<file path="src/rtl/dmem_portb_arbiter.sv">
// dmem_portb_arbiter
// ------------------
// Shares the wide DMEM port B between NUM_CH bus masters (ch0 = CCD writer,
// ch1 = accelerator, further channels for future DMA). Grants are given in
// round-robin order as bursts of up to MAX_BURST beats. Writes are suppressed
// while the CPU is halted. Read data is routed back to the issuing channel
// through a tag pipeline that matches the RAM read latency.
//
// Ports:
//   clk        in   system clock, rising edge
//   rst        in   synchronous active-high reset
//   req        in   [NUM_CH]         per-channel beat request
//   wr         in   [NUM_CH]         per-channel 1 = write beat, 0 = read beat
//   last       in   [NUM_CH]         per-channel final beat of a burst
//   addr       in   [NUM_CH*ADDR_W]  per-channel address, ch i at [i*ADDR_W +: ADDR_W]
//   wdata      in   [NUM_CH*DATA_W]  per-channel write data, packed like addr
//   halt       in   CPU halt, suppresses RAM writes
//   gnt        out  [NUM_CH]  beat accept, one-hot or zero
//   rvalid     out  [NUM_CH]  read data valid, one-hot or zero
//   rdata      out  [DATA_W]  read data broadcast to all channels
//   ram_addr   out  RAM address_b
//   ram_data   out  RAM data_b
//   ram_rden   out  RAM rden_b
//   ram_wren   out  RAM wren_b
//   ram_q      in   RAM q_b
//   wr_dropped out  sticky: a write beat was accepted while halt was high
module dmem_portb_arbiter #(
   parameter int NUM_CH    = 2,
   parameter int ADDR_W    = 7,
   parameter int DATA_W    = 256,
   parameter int RD_LAT    = 1,
   parameter int MAX_BURST = 8
) (
   input  logic                       clk,
   input  logic                       rst,
   input  logic [NUM_CH-1:0]          req,
   input  logic [NUM_CH-1:0]          wr,
   input  logic [NUM_CH-1:0]          last,
   input  logic [NUM_CH*ADDR_W-1:0]   addr,
   input  logic [NUM_CH*DATA_W-1:0]   wdata,
   input  logic                       halt,
   output logic [NUM_CH-1:0]          gnt,
   output logic [NUM_CH-1:0]          rvalid,
   output logic [DATA_W-1:0]          rdata,
   output logic [ADDR_W-1:0]          ram_addr,
   output logic [DATA_W-1:0]          ram_data,
   output logic                       ram_rden,
   output logic                       ram_wren,
   input  logic [DATA_W-1:0]          ram_q,
   output logic                       wr_dropped
);

   localparam int CH_W  = $clog2(NUM_CH);
   localparam int CNT_W = $clog2(MAX_BURST) + 1;

   typedef enum logic [0:0] {
      S_IDLE = 1'b0,
      S_BUSY = 1'b1
   } state_t;

   state_t              state;
   logic [CH_W-1:0]     ptr;
   logic [CH_W-1:0]     own;
   logic [CNT_W-1:0]    cnt;
   logic                wr_dropped_q;

   logic [RD_LAT-1:0]   pipe_vld;
   logic [CH_W-1:0]     pipe_tag [RD_LAT];

   logic                req_own;
   logic                wr_own;
   logic                last_own;
   logic                beat;
   logic                cnt_at_max;
   logic [CH_W-1:0]     own_next;
   logic [CH_W-1:0]     pick;
   logic                pick_found;
   logic                out_vld;

   // Owner-side views of the request bundle and the beat qualifier.
   // rst gates beat so that every output is quiet during a reset cycle.
   assign req_own    = req[own];
   assign wr_own     = wr[own];
   assign last_own   = last[own];
   assign beat       = (state == S_BUSY) && req_own && !rst;
   assign cnt_at_max = (cnt == CNT_W'(MAX_BURST - 1));
   assign own_next   = (own == CH_W'(NUM_CH - 1)) ? '0 : own + 1'b1;

   // Round-robin search: first requester at ptr, ptr+1, ... modulo NUM_CH.
   always_comb begin
      pick       = '0;
      pick_found = 1'b0;
      for (int k = 0; k < NUM_CH; k++) begin
         pick       = (!pick_found && req[(int'(ptr) + k) % NUM_CH])
                      ? CH_W'((int'(ptr) + k) % NUM_CH) : pick;
         pick_found = pick_found | req[(int'(ptr) + k) % NUM_CH];
      end
   end

   // Grant and RAM port drive; everything is zero outside a beat.
   always_comb begin
      gnt      = '0;
      ram_addr = '0;
      ram_data = '0;
      ram_rden = 1'b0;
      ram_wren = 1'b0;
      if (beat) begin
         gnt[own] = 1'b1;
         ram_addr = addr[int'(own)*ADDR_W +: ADDR_W];
         ram_data = wdata[int'(own)*DATA_W +: DATA_W];
         ram_rden = !wr_own;
         ram_wren = wr_own && !halt;
      end else begin
         gnt      = '0;
      end
   end

   // Arbitration state machine: owner selection, burst counting, release.
   // A single release path covers last and burst-limit together, so ptr
   // advances only once even when both hold in the same beat.
   always_ff @(posedge clk) begin
      if (rst) begin
         state        <= S_IDLE;
         ptr          <= '0;
         own          <= '0;
         cnt          <= '0;
         wr_dropped_q <= 1'b0;
      end else begin
         case (state)
            S_IDLE: begin
               if (pick_found) begin
                  state <= S_BUSY;
                  own   <= pick;
                  cnt   <= '0;
               end
            end
            S_BUSY: begin
               if (!req_own || (beat && (last_own || cnt_at_max))) begin
                  state <= S_IDLE;
                  ptr   <= own_next;
               end else if (beat) begin
                  cnt   <= cnt + 1'b1;
               end
            end
            default: begin
               state <= S_IDLE;
            end
         endcase
         if (beat && wr_own && halt) begin
            wr_dropped_q <= 1'b1;
         end
      end
   end

   // Read-return tag pipeline, one stage per RAM latency cycle.
   // Reset empties it, so reads in flight at reset never return.
   always_ff @(posedge clk) begin
      if (rst) begin
         pipe_vld <= '0;
         for (int i = 0; i < RD_LAT; i++) begin
            pipe_tag[i] <= '0;
         end
      end else begin
         pipe_vld[0] <= beat && !wr_own;
         pipe_tag[0] <= own;
         for (int i = 1; i < RD_LAT; i++) begin
            pipe_vld[i] <= pipe_vld[i-1];
            pipe_tag[i] <= pipe_tag[i-1];
         end
      end
   end

   assign out_vld = pipe_vld[RD_LAT-1] && !rst;

   // Decode the exiting tag into the per-channel read-valid strobe.
   always_comb begin
      rvalid = '0;
      for (int i = 0; i < NUM_CH; i++) begin
         rvalid[i] = out_vld && (pipe_tag[RD_LAT-1] == CH_W'(i));
      end
   end

   assign rdata      = rst ? '0 : ram_q;
   assign wr_dropped = wr_dropped_q && !rst;

endmodule

</file>
<file path="config.mk">
export PLATFORM = ihp-sg13g2
export DESIGN_NAME = dmem_portb_arbiter
export DESIGN_NICKNAME = d
export VERILOG_FILES = /design/src/rtl/dmem_portb_arbiter.sv
export SDC_FILE = /design/constraint.sdc
export NUM_CORES = 1
export LEC_CHECK = 0
export BUFFER_PORTS_ARGS = -buffer_cell sg13g2_buf_2
export CAP_MARGIN = 10
export CORE_AREA = 22 22 428 431
export CTS_CLUSTER_DIAMETER = 100
export DETAILED_ROUTE_END_ITERATION = 8
export DIE_AREA = 0 0 450 453
export PLACE_DENSITY_LB_ADDON = 0.08
export SLEW_MARGIN = 30
export SYNTH_ARGS = -nofsm -noshare
export SYNTH_HDL_FRONTEND = slang
export SYNTH_SLANG_ARGS = --single-unit
</file>
<file path="constraint.sdc">
create_clock -name clk -period 1.1 [get_ports clk]
set_input_delay 0 -clock clk [delete_from_list [all_inputs] [get_ports clk]]
set_output_delay 0 -clock clk [all_outputs]
set_load 0.005 [all_outputs]
</file>
# [Yosys cells after proc, flatten, opt, wreduce, memory -nomap -nowiden]
# Memories as Yosys holds them, arrays and structs flattened.
# Cells that the tools add are included.
[totals] ff_bits=9 latch_bits=0 ramBits=1 mem_bits_ro=0 inputBits=791 output_inout_bits=526 elab_cells=83 memories=1
[classes] add_sub_neg=3 n_mul=1 n_div=0 magnitude_cmp=4 eq_ne=4 n_shift=2 muxes=34 n_bitwise=4 reduce_logical=24
[mem_list] memory="pipe_tag" words=1 width=1 rd=1 rd_clocked_by_memory_dff=0 wr=1 line_no="68" source="logic [CH_W-1:0] pipe_tag [RD_LAT];"
[op_table] op="$mux W256" n=2
[op_table] op="$shiftx A512 B10 Y256" n=1
[op_table] op="$mux W1" n=24
[op_table] op="$shiftx A14 B5 Y7" n=1
[op_table] op="$logic_and A1 B1 Y1" n=13
[op_table] op="$mux W4" n=3
[op_table] op="$pmux W4 S2" n=1
[op_table] op="$mux W7" n=1
[op_table] op="$logic_not A1 Y1" n=5
[op_table] op="$add A4 B1 Y4 const B" n=1
[op_table] op="$eq A4 B3 Y1 const B" n=1
[op_table] op="$lt A1 B2 Y1 const B" n=2
[op_table] op="$mul A1 B3 Y4 const B" n=1
[op_table] op="$ne A2 B2 Y1 const B" n=2
[op_table] op="$reduce_and A2 Y1" n=2
[op_table] op="$lt A2 B3 Y1 const B" n=1
[op_table] op="$reduce_and A3 Y1" n=1
[op_table] op="$add A1 B1 Y1 const B" n=2
[op_table] op="$logic_or A1 B1 Y1" n=2
[op_table] op="$mux W2" n=1
[op_table] op="$ne A2 B1 Y1 const B" n=1
[op_table] op="$not A1 Y1" n=2
[op_table] op="$pmux W1 S2" n=1
[op_table] op="$and A1 B1 Y1 const A" n=1
[op_table] op="other kinds (4)" n=4

# [Longest topological paths before layout]
# Gate-level depths: netlist of run 1.
[logic_depth] word_depth=8 depth_mapped=8 depth_no_buf=4

# [Worst setup path before layout of run 1]
# Ideal clock, no wire load.
[synth_path] path_kind="register to register" from="reg own" to="reg cnt[1]" t_arrival_ps=879 required_time_ps=962 path_slack_ps=83 stages_incl_launch_ff=7 n_path_buf=2 period_less_slack_ps=1017 cell_sequence="dfrbpq_1 -> buf_16 -> mux2_2 -> nand3b_1 -> buf_1 -> or3_1 -> a221oi_1"
[synth_between] elab_chain_len=8
[synth_lines] item="start: declaration" line_no="63" source="logic [CH_W-1:0] own;"
[synth_lines] item="start signal: assignment" line_no="133" source="own <= pick;"
[synth_lines] item="$mux W1 (not written as such) (2 in a row)" line_no="82" source="assign req_own = req[own];"
[synth_lines] item="$logic_and A1 B1 Y1 (2 in a row)" line_no="85" source="assign beat = (state == S_BUSY) && req_own && !rst;"
[synth_lines] item="$logic_and A1 B1 Y1" line_no="138" source="if (!req_own || (beat && (last_own || cnt_at_max))) begin"
[synth_lines] item="$logic_or A1 B1 Y1" line_no="138"
[synth_lines] item="$ne A2 B2 Y1 (no line)"
[synth_lines] item="$reduce_and A3 Y1 (no line) *"
[synth_lines] item="end signal: assignment" line_no="142" source="cnt <= cnt + 1'b1;"
[synth_lines] item="end: declaration" line_no="64" source="logic [CNT_W-1:0] cnt;"
# Mark *: on every way between the ends. The rest lies on a longest branch, timed or not. The select of a mux whose other input is x is not followed.
# A chain may end at the register's enable or synchronous reset.

# [Final worst setup path of run 1]
[layout_path] from="reg own" to="out ram_data[87]"
[layout_between] elab_chain_len=5
[layout_lines] item="branches (longest 4 deep; another with $shiftx A512 B10 Y256)"
[layout_lines] item="$mux W256 *" line_no="107" source="if (beat) begin"
[layout_lines] item="end: declaration" line_no="46" source="output logic [DATA_W-1:0] ram_data,"
# Every way passes the cells marked *. The select of a mux whose other input is x is not followed.

==> run metrics, run 1 <==
number of global-route vias before repair=13800; Critical Path Source=own$_SDFFE_PP0P_; weighted congestion reported at the end of routability-driven placement=0.714; sequence of cells on the critical path=mux2_2 -> and2_2 -> nand2b_2 -> buf_8 -> buf_4 -> buf_16 -> buf_4 -> o21ai_1 -> buf_2; post-route fraction of the period consumed by the critical path=124%; DR WL/cell=54.9 um; Clock Sinks=10; hold_buf cts=0; max-fanout violation count=0; First-pass DRT Iterations=4; drt via density=4.90; first-pass GRT wire length=~180000 um; vias after detailed routing=13100; flop2flop setup slack=-0.06 ns; critical path endpoint category=primary output; CTS tree=done; Leak Pwr=8870 nW; DIE WIDTH=450 um; logic depth of the worst register-to-register path=5; result of the run=finished with violations; final-layout fill cell count=12800; endpoint of the worst register-to-register path=cnt[1]$_SDFFE_PP0P_; fraction of layout instances using a drive strength above 1=55.7%; Max H-tree Level=1; Fmax=736 MHz; clock network latency to the later pin of the worst-skew pair=0.12 ns; footprint of the flip-flops and latches=492 sq um; number of warnings reported in the yosys synthesis log=1; synth-to-layout area growth=123%; Die Y=~450 um; effective utilization at floorplan=6.85%; Tmin final=1.36 ns; Critical Setup Path Class=reg2out; Power Dens Cells=~160 nW/um^2; CP max-delay cell=sg13g2_dfrbpq_2; FF+latch count, synth=10; post-placement setup slack=-0.569 ns; post-detail-place hpwl=140000 um; data arrival time of the critical path=1.36 ns; most frequent cells after synthesis=269 x sg13g2_inv_1, 267 x sg13g2_nand2_1, 266 x sg13g2_o21ai_1, 262 x sg13g2_nor2b_1, 32 x sg13g2_buf_16; RSZ-0062 raised after global routing=true; relative slew slack=88.7%; Port Buffers=1316; GRT Total Usage=a little under 9%; DP Area=between 20000 and 25000 sq um; Max IR drop VDD=5.52 mV; Final Hold Violating Endpoints=0; violated checks=negative setup slack; clock tree root driver cell=sg13g2_buf_16; Crit. path cell count=9; Final Hold Slack=0.0822 ns; antenna fix cells=0; register clock-pin slew on the reported worst setup and hold paths=0.02 ns; number of library cell types mapped by synthesis=28; worst-case clock skew=0.000492 ns; top_reg_cell synth=sg13g2_dfrbpq_1; number of antenna violations at the first check in global routing=12; capture point of the critical path=ram_data[87]; area of the mapped netlist=11300 sq um; total of max-cap violations=0; Seq/Total Area, Yosys=4.32%; top cell type by total area after synthesis=sg13g2_o21ai_1; placeable core region=166000 sq um; boundary pin count=1317; pin slew with the least headroom to its limit=0.282 ns; pin count of the biggest net entering global routing=9; overall overflow remaining after global route=0; post-synthesis average cell area=9.39 sq um; Detail Route Antenna Nets=0; worst flop-to-flop path startpoint=own$_SDFFE_PP0P_; count of standard-cell rows=between 100 and 150; number of buffers and inverters on the critical path=5; leading post-synthesis cells by cell area=sg13g2_o21ai_1 21%, sg13g2_nor2b_1 21%, sg13g2_nand2_1 17%; highest cell delay on the worst timing path=0.19 ns; DRC marker count from the first detailed-route iteration=578; post-synthesis instance total=1208; Max Transition Viols Final=0; clk buf depth=2; most used cell, CP=sg13g2_buf_4; most instantiated library cell after synthesis=sg13g2_inv_1; total area of multi-input combinational cells=7280 sq um; area of the die=around 200000 sq um; kind of launch point of the worst setup path=flop; min setup slack post-route=-0.259 ns; number of design rule violations left after detail routing=0; required time reported for the critical path endpoint=1.10 ns; final design area excluding fillers=25300 sq um; top cell type's share of synthesized area=21.3%; total wire length after detailed routing=147000 um; Setup Viol. Count Final=284; class of the worst hold path=in2reg; gate family responsible for the most delay along the worst path=buffers and inverters; CTS buffer count=3; number of tap instances=0; number of nets in the finished design=3467; critical path fanouts, max=8
kinds of logic after synthesis:
logic type | count (synthesis) | share of synthesized area [%]
AOI/OAI and AO/OA | 273 | 22.0
buffers and inverters | 362 | 32.5
DFF | 10 | 4.32
and+or+nand+nor | 558 | 40.5
other | 1 | 0.0640
muxes | 4 | 0.688
cell type report:
| type | instances | share of cell area [%] |
|---|---|---|
| Clock buffer | 3 | 0.537 |
| Multi-Input combinational cell | 835 | 28.8 |
| Sequential cell | 10 | 1.94 |
| Timing Repair Buffer | 1547 | 62.7 |
| Tie cell | 10 | 0.287 |
| Inverter | 269 | 5.78 |
per-layer routing:
metal   routed length, um  up-vias  share of wire (%)  track usage [%]
Metal1                  -     6500                  -                -
Metal2              75900     6315                 52             20.7
Metal3              67600      278                 46             14.6
Metal4               3050       22                2.1            0.221
Metal5                167        -               0.11                0
report_power, final:
group / switching [W] / total [W] / internal [W]
Sequential: 0.00000668 / 0.000520 / 0.000513
Clock: 0.000139 / 0.000545 / 0.000397
Combinational: 0.00131 / 0.00299 / 0.00168
Total: 0.00146 / 0.00406 / 0.00259
flip-flops by register name (all words and copies together), names as in the netlist:
name,count
own,1
cnt,4
state,1
ptr,1
pipe_vld,1
wr_dropped_q,1
pipe_tag,1
how the worst min path moves through the flow:
stage / start / endpoint / slack, ns / cells past startpoint
detailed placement: ram_q[107] / rdata[107] / 0.19 / 3
global route: halt / wr_dropped_q$_SDFFE_PP0P_ / 0.1 / 3
finish: halt / wr_dropped_q$_SDFFE_PP0P_ / 0.08 / 3
floorplan: halt / ram_wren / 0.03 / 1
CTS: halt / wr_dropped_q$_SDFFE_PP0P_ / 0.08 / 3
global placement: ram_q[12] / rdata[12] / 0.20 / 3
stage by stage:
step                      cells  power, W  setup TNS (ns)  util [%]
after detailed placement   2644   0.00343          -54.40      14.4
after global placement     2640   0.00345          -36.94      14.3
after floorplan            1217   0.00146               0         -
final                      2674   0.00406          -43.32      15.3
after CTS                  2662   0.00408          -66.61      15.0
after global routing       2674   0.00434          -89.64      15.3
worst min-delay path, cell delays in order:
cell and delay, ns:
sg13g2_buf_2 0.07, sg13g2_nand3_1 0.05, sg13g2_nand2b_1 0.05
cell usage in the layout, fill, tap and decap left out, types with 2 or more instances in the layout:
| cell | synthesis | final |
|---|---|---|
| sg13g2_nor2_1 | 8 | 8 |
| sg13g2_mux2_2 | 3 | 3 |
| sg13g2_a21o_1 | 2 | 2 |
| sg13g2_and2_1 | 2 | 2 |
| sg13g2_nand2b_1 | 6 | 6 |
| sg13g2_dfrbpq_1 | 10 | 9 |
| sg13g2_a21oi_1 | 3 | 3 |
| sg13g2_buf_4 | 20 | 25 |
| sg13g2_buf_8 | 11 | 38 |
| sg13g2_nor3_1 | 4 | 4 |
| sg13g2_buf_16 | 32 | 40 |
| sg13g2_buf_2 | 0 | 1345 |
| sg13g2_buf_1 | 30 | 102 |
| sg13g2_nand2_1 | 267 | 233 |
| sg13g2_tiehi | 1 | 10 |
| sg13g2_nand2_2 | 0 | 34 |
| sg13g2_nor2b_2 | 1 | 2 |
| sg13g2_nor2b_1 | 262 | 261 |
| sg13g2_nand3b_1 | 2 | 2 |
| sg13g2_inv_1 | 269 | 269 |
| sg13g2_o21ai_1 | 266 | 266 |
repair_timing:
action	4_1_cts	5_1_grt
resized for setup	103	35
setup buffers	17	14
pin swaps	18	23
setup endpoints to repair	288	322
Note: power is estimated with default switching activity, not from simulation.
==> run 2: changes to the inputs <==
Settings changed: CELL_PAD_IN_SITES_DETAIL_PLACEMENT set to 2, CELL_PAD_IN_SITES_GLOBAL_PLACEMENT set to 2, CORE_AREA 22 22 428 431 to 22 22 426 429, DIE_AREA 0 0 450 453 to 0 0 448 451, RECOVER_POWER set to 25.
==> run 2 against run 1 <==
The run still ends with negative setup slack unresolved. Clock power decreased by 3%. Non-clock buffer count fell by 9. Die area is 0.88% lower. Power rose by 0.19%. Global-route usage decreased by 0.19 points. Routed wire length shrank 3.6%. Via count decreased by 0.88%. Core utilization is 0.72 points higher. Critical path type unchanged. Largest power group unchanged.
==> run metrics, run 2 (synthesis gave the netlist of run 1 again) <==
result of the run=finished with violations; violated checks=negative setup slack; Post-Layout Cell Count=2670; number of tap instances=0; data arrival time of the critical path=1.26 ns; Final Hold Violating Endpoints=0; Fmax=794 MHz; Setup Viol. Count Final=roughly 270; GRT Total Usage=about 8.5%; source of the worst hold timing path=halt; DR WL/cell=53.0 um; required time reported for the critical path endpoint=1.10 ns; kind of launch point of the worst setup path=flop; Max IR drop VDD=between 2 and 2.5 mV; DRC marker count from the first detailed-route iteration=523; number of global-route vias before repair=14300; DIE WIDTH=448 um; Critical Setup Path Class=reg2out; Die Y=~450 um; endpoint of the worst register-to-register path=pipe_tag[0]$_SDFF_PP0_; First-pass DRT Iterations=4; switching power as a share of total power=34.9%; first-pass GRT wire length=173000 um; Max H-tree Level=1; CTS buffer count=3; worst-case clock skew=between 0.0009 and 0.001 ns; Clock Sinks=10; Metal2 Routed Length=~73000 um; placeable core region=163000 sq um; number of design rule violations left after detail routing=0; max-fanout violation count=0; min setup slack post-route=-0.159 ns; post-detail-place hpwl=134000 um; clock network latency to the later pin of the worst-skew pair=0.12 ns; post-route fraction of the period consumed by the critical path=114%; Port Buffers=around 1300; clock tree root driver cell=sg13g2_buf_16; RSZ-0062 raised after global routing=true; critical path endpoint category=primary output; count of standard-cell rows=107; CTS tree=done; overall overflow remaining after global route=0; final design area excluding fillers=26200 sq um; register clock-pin slew on the reported worst setup and hold paths=0.02 ns; highest-count cells in the layout ignoring fill and taps=1279 x sg13g2_buf_2, 269 x sg13g2_inv_1, 266 x sg13g2_o21ai_1; pin slew with the least headroom to its limit=0.200 ns; critical path fanouts, max=8; register ranked first by flip-flop count=cnt; Power Dens Cells=around 160 nW/um^2; Detail Route Antenna Nets=0; final standard cell utilization of the core=16.0%; worst hold path stage count=3; weighted congestion reported at the end of routability-driven placement=0.684; Power, Total=0.00406 W; effective utilization at floorplan=6.94%; dpl cells=2621; Min-Delay Endpoint=wr_dropped_q$_SDFFE_PP0P_; internal power summed over all cells=0.00264 W; proportion of power drawn by the clock network=13.0%; total net switching power=between 0.001 and 0.0015 W; drt via density=a little under 5; Max Transition Viols Final=0; total of max-cap violations=0; Leak Pwr=8640 nW; most common library cell in the layout ignoring fill and taps=sg13g2_buf_2; boundary pin count=1317; part of the power in combinational logic=74.2%; Critical Path Source=own$_SDFFE_PP0P_; area of the die=202000 sq um; number of antenna violations at the first check in global routing=10; Reg power frac=12.8%; hold_buf cts=0; vias after detailed routing=13000; clk buf depth=2; number of nets in the finished design=3458; flop2flop setup slack=-0.10 ns; fraction of layout instances using a drive strength above 1=55.8%; relative slew slack=92.0%; total wire length after detailed routing=between 100000 and 150000 um; Metal3 wire len=approximately 66000 um; worst flop-to-flop path startpoint=own$_SDFFE_PP0P_; synth-to-layout area growth=131%; class of the worst hold path=in2reg; pin count of the biggest net entering global routing=9; DP Area=23200 sq um; flip-flop count of the largest register, all copies and words added=4; Metal4 wire len=2180 um; Tmin final=roughly 1.3 ns; logic depth of the worst register-to-register path=13
## run 2: cell count changes in the layout (fill, tap and decap cells not counted), sizes merged
cell	previous run	this run
antennanp	0	5
buf	1550	1541
## run 2: power groups by stage
stage | logic, W | clock network, W | registers, W
6_report | 0.00302 | 0.000528 | 0.000519
5_1_grt | 0.00328 | 0.000556 | 0.000520
4_1_cts | 0.00290 | 0.000536 | 0.000519
3_5_place_dp | 0.00279 | 0 | 0.000522
3_3_place_gp | 0.00279 | 0 | 0.000521
2_1_floorplan | 0.000936 | 0 | 0.000521
## run 2: layout make-up
class	instances	area, sq um
clock buffer	3	136
inverter	269	1460
sequential	10	492
fill	12900	137000
timing repair buffer	1538	16500
multi-input combinational	835	7450
antenna	5	27.2
tie	10	72.6
## run 2: metrics by stage
stage | hold slack (ns) | TNS, ns | setup slack [ns]
after floorplan | 0.0272 | 0 | 0.0830
after global placement | 0.194 | -5.31 | -0.108
after detailed placement | 0.196 | -12.06 | -0.231
after CTS | 0.0974 | -42.92 | -0.237
after global routing | 0.118 | -55.18 | -0.272
final | 0.104 | -23.50 | -0.159
## run 2: worst max path at each step
stage | to | slack [ns]
2_1_floorplan | cnt[1]$_SDFFE_PP0P_ | 0.08
3_3_place_gp | ram_data[120] | -0.11
3_5_place_dp | ram_data[250] | -0.23
4_1_cts | ram_data[98] | -0.24
5_1_grt | ram_data[124] | -0.27
6_report | ram_data[124] | -0.16
## run 2: repair_timing
item / CTS / global route
resized for setup: 82 / 207
setup buffers: 25 / 22
pin swaps: 18 / 81
endpoints found under the setup margin: 266 / 284
## run 2: routing by layer
layer	global-route usage, %	vias up	share of wire (%)
Metal5	0.168	-	0.55
Metal4	0.149	20	1.5
Metal3	14.4	152	46
Metal2	20.0	6331	51
Metal1	-	6497	-
## run 2: worst max-delay path: stages, from the launching register on
cell,delay (ns)
sg13g2_dfrbpq_2,0.19
sg13g2_mux2_2,0.15
sg13g2_and2_2,0.11
sg13g2_nand2b_2,0.05
sg13g2_buf_8,0.09
sg13g2_buf_16,0.08
sg13g2_buf_2,0.09
sg13g2_buf_16,0.08
sg13g2_buf_4,0.08
sg13g2_o21ai_1,0.09
sg13g2_buf_2,0.13
==> run 3: changes to the inputs <==
Settings changed: BUFFER_PORTS_ARGS -buffer_cell sg13g2_buf_2 to -buffer_cell sg13g2_buf_1, SKIP_LAST_GASP set to 1.
==> run 3 against run 2 <==
The run still ends with negative setup slack unresolved. Core utilization decreased by 1.1 points. Routed wire length shrank 1.7%. Fmax fell by 1.2%. Die area did not move. Critical path depth down 1. Design area fell by 6.7%. Non-clock buffer count unchanged. Via count decreased by 1.6%. Clock-buffer cell count did not move. Critical endpoint is now ram_data[244]. Largest cell class unchanged. Highest routed layer unchanged.
==> run metrics, run 3 (synthesis gave the netlist of run 1 again) <==
relative slew slack=91.2%; DRC marker count from the first detailed-route iteration=480; data arrival time of the critical path=1.27 ns; Max IR drop VDD=1.45 mV; result of the run=finished with violations; number of global-route vias before repair=14400; final-layout fill cell count=~13000; violated checks=negative setup slack; total of max-cap violations=0; Critical Path Source=own$_SDFFE_PP0P_; First-pass DRT Iterations=4; worst flop-to-flop path startpoint=own$_SDFFE_PP0P_; weighted congestion reported at the end of routability-driven placement=0.684; Fmax=785 MHz; post-placement setup slack=-0.290 ns; effective utilization at floorplan=6.94%; vias after detailed routing=12800; number of design rule violations left after detail routing=0; register clock-pin slew on the reported worst setup and hold paths=0.02 ns; Tmin final=roughly 1.3 ns; boundary pin count=about 1300; register ranked first by flip-flop count=cnt; max-fanout violation count=0; highest-count cells in the layout ignoring fill and taps=1155 x sg13g2_buf_1, 268 x sg13g2_inv_1, 266 x sg13g2_o21ai_1; synth-to-layout area growth=115%; critical path endpoint category=primary output; fraction of layout instances using a drive strength above 1=17.5%; clock network latency to the later pin of the worst-skew pair=0.12 ns; DR WL/cell=52.0 um; count of standard-cell rows=around 110; Die Y=about 450 um; flip-flop count of the largest register, all copies and words added=4; RSZ-0062 raised after global routing=true; number of nets in the finished design=between 3000 and 4000; pin count of the biggest net entering global routing=9; Leak Pwr=8680 nW; required time reported for the critical path endpoint=~1.1 ns; source of the worst hold timing path=halt; CTS buffer count=3; number of tap instances=0; Critical Setup Path Class=reg2out; most common library cell in the layout ignoring fill and taps=sg13g2_buf_1; clk buf depth=2; post-detail-place hpwl=132000 um; DIE WIDTH=448 um; CTS tree=done; class of the worst hold path=in2reg; hold_buf cts=0; Power Dens Cells=151 nW/um^2; Final Hold Slack=0.106 ns; footprint of the flip-flops and latches=492 sq um; clock tree root driver cell=sg13g2_buf_16; Clock Sinks=10; post-route fraction of the period consumed by the critical path=116%; area of the die=202000 sq um; total area of multi-input combinational cells=7420 sq um; Max H-tree Level=1; worst-case clock skew=0.000399 ns; placeable core region=163000 sq um; number of antenna violations at the first check in global routing=22; Detail Route Antenna Nets=0; Setup Viol. Count Final=281; Final Hold Violating Endpoints=0; GRT Total Usage=8.43%; critical path fanouts, max=8; drt via density=~4.8; min setup slack post-route=-0.174 ns; first-pass GRT wire length=171000 um; total wire length after detailed routing=139000 um; kind of launch point of the worst setup path=flop; Port Buffers=roughly 1300; overall overflow remaining after global route=0; Max Transition Viols Final=0; pin slew with the least headroom to its limit=0.220 ns
## run 3: timing repair
action / CTS / global route
setup endpoints to repair: 275 / 313
resized for setup: 391 / 150
setup buffers: 23 / 31
pin swaps: 35 / 51
## run 3: layout make-up
class / instances / area share (%)
inverter: 269 / 6.01
timing repair buffer: 1538 / 60.6
clock buffer: 3 / 0.558
tie: 10 / 0.298
sequential: 10 / 2.02
multi-input combinational: 835 / 30.4
antenna: 6 / 0.134
## run 3: where the power goes
part	internal (W)	switching [W]
combinational	0.00137	0.00126
sequential	0.000514	0.00000525
clock	0.000397	0.000127
## run 3: path summary, 6_finish.rpt
check / endpoint / slack [ns] / cells past startpoint
worst min register to register: cnt[3]$_SDFFE_PP0P_ / 0.28 / 2
worst max register to register: cnt[1]$_SDFFE_PP0P_ / -0.08 / 7
worst min-delay path: wr_dropped_q$_SDFFE_PP0P_ / 0.11 / 3
worst max-delay path: ram_data[244] / -0.17 / 9
## run 3: routing by layer
layer | up-vias | routed length (um) | global-route usage, %
Metal5 | - | 629 | 0.113
Metal4 | 26 | 2370 | 0.120
Metal3 | 146 | 65800 | 14.5
Metal2 | 6129 | 70200 | 19.4
Metal1 | 6492 | - | -
## run 3: per-stage QoR
| step | instance area [sq um] | total power, W | setup TNS [ns] | util (%) | std cells |
|---|---|---|---|---|---|
| 2_1_floorplan | 11400 | 0.00146 | 0 | - | 1217 |
| 3_3_place_gp | 20900 | 0.00289 | -7.73 | 12.8 | 2619 |
| 3_5_place_dp | 20900 | 0.00288 | -20.45 | 12.8 | 2622 |
| 4_1_cts | 23300 | 0.00367 | -37.93 | 14.3 | 2646 |
| 5_1_grt | 24400 | 0.00399 | -64.80 | 14.9 | 2667 |
| 6_report | 24400 | 0.00368 | -25.90 | 14.9 | 2671 |
## run 3: worst max-delay path, stage by stage, from the launching register on
cell	delay, ns
sg13g2_dfrbpq_2	0.19
sg13g2_mux2_2	0.14
sg13g2_and2_2	0.10
sg13g2_nand2b_2	0.11
sg13g2_buf_8	0.13
sg13g2_buf_1	0.08
sg13g2_buf_8	0.09
sg13g2_buf_8	0.08
sg13g2_o21ai_1	0.10
sg13g2_buf_2	0.12
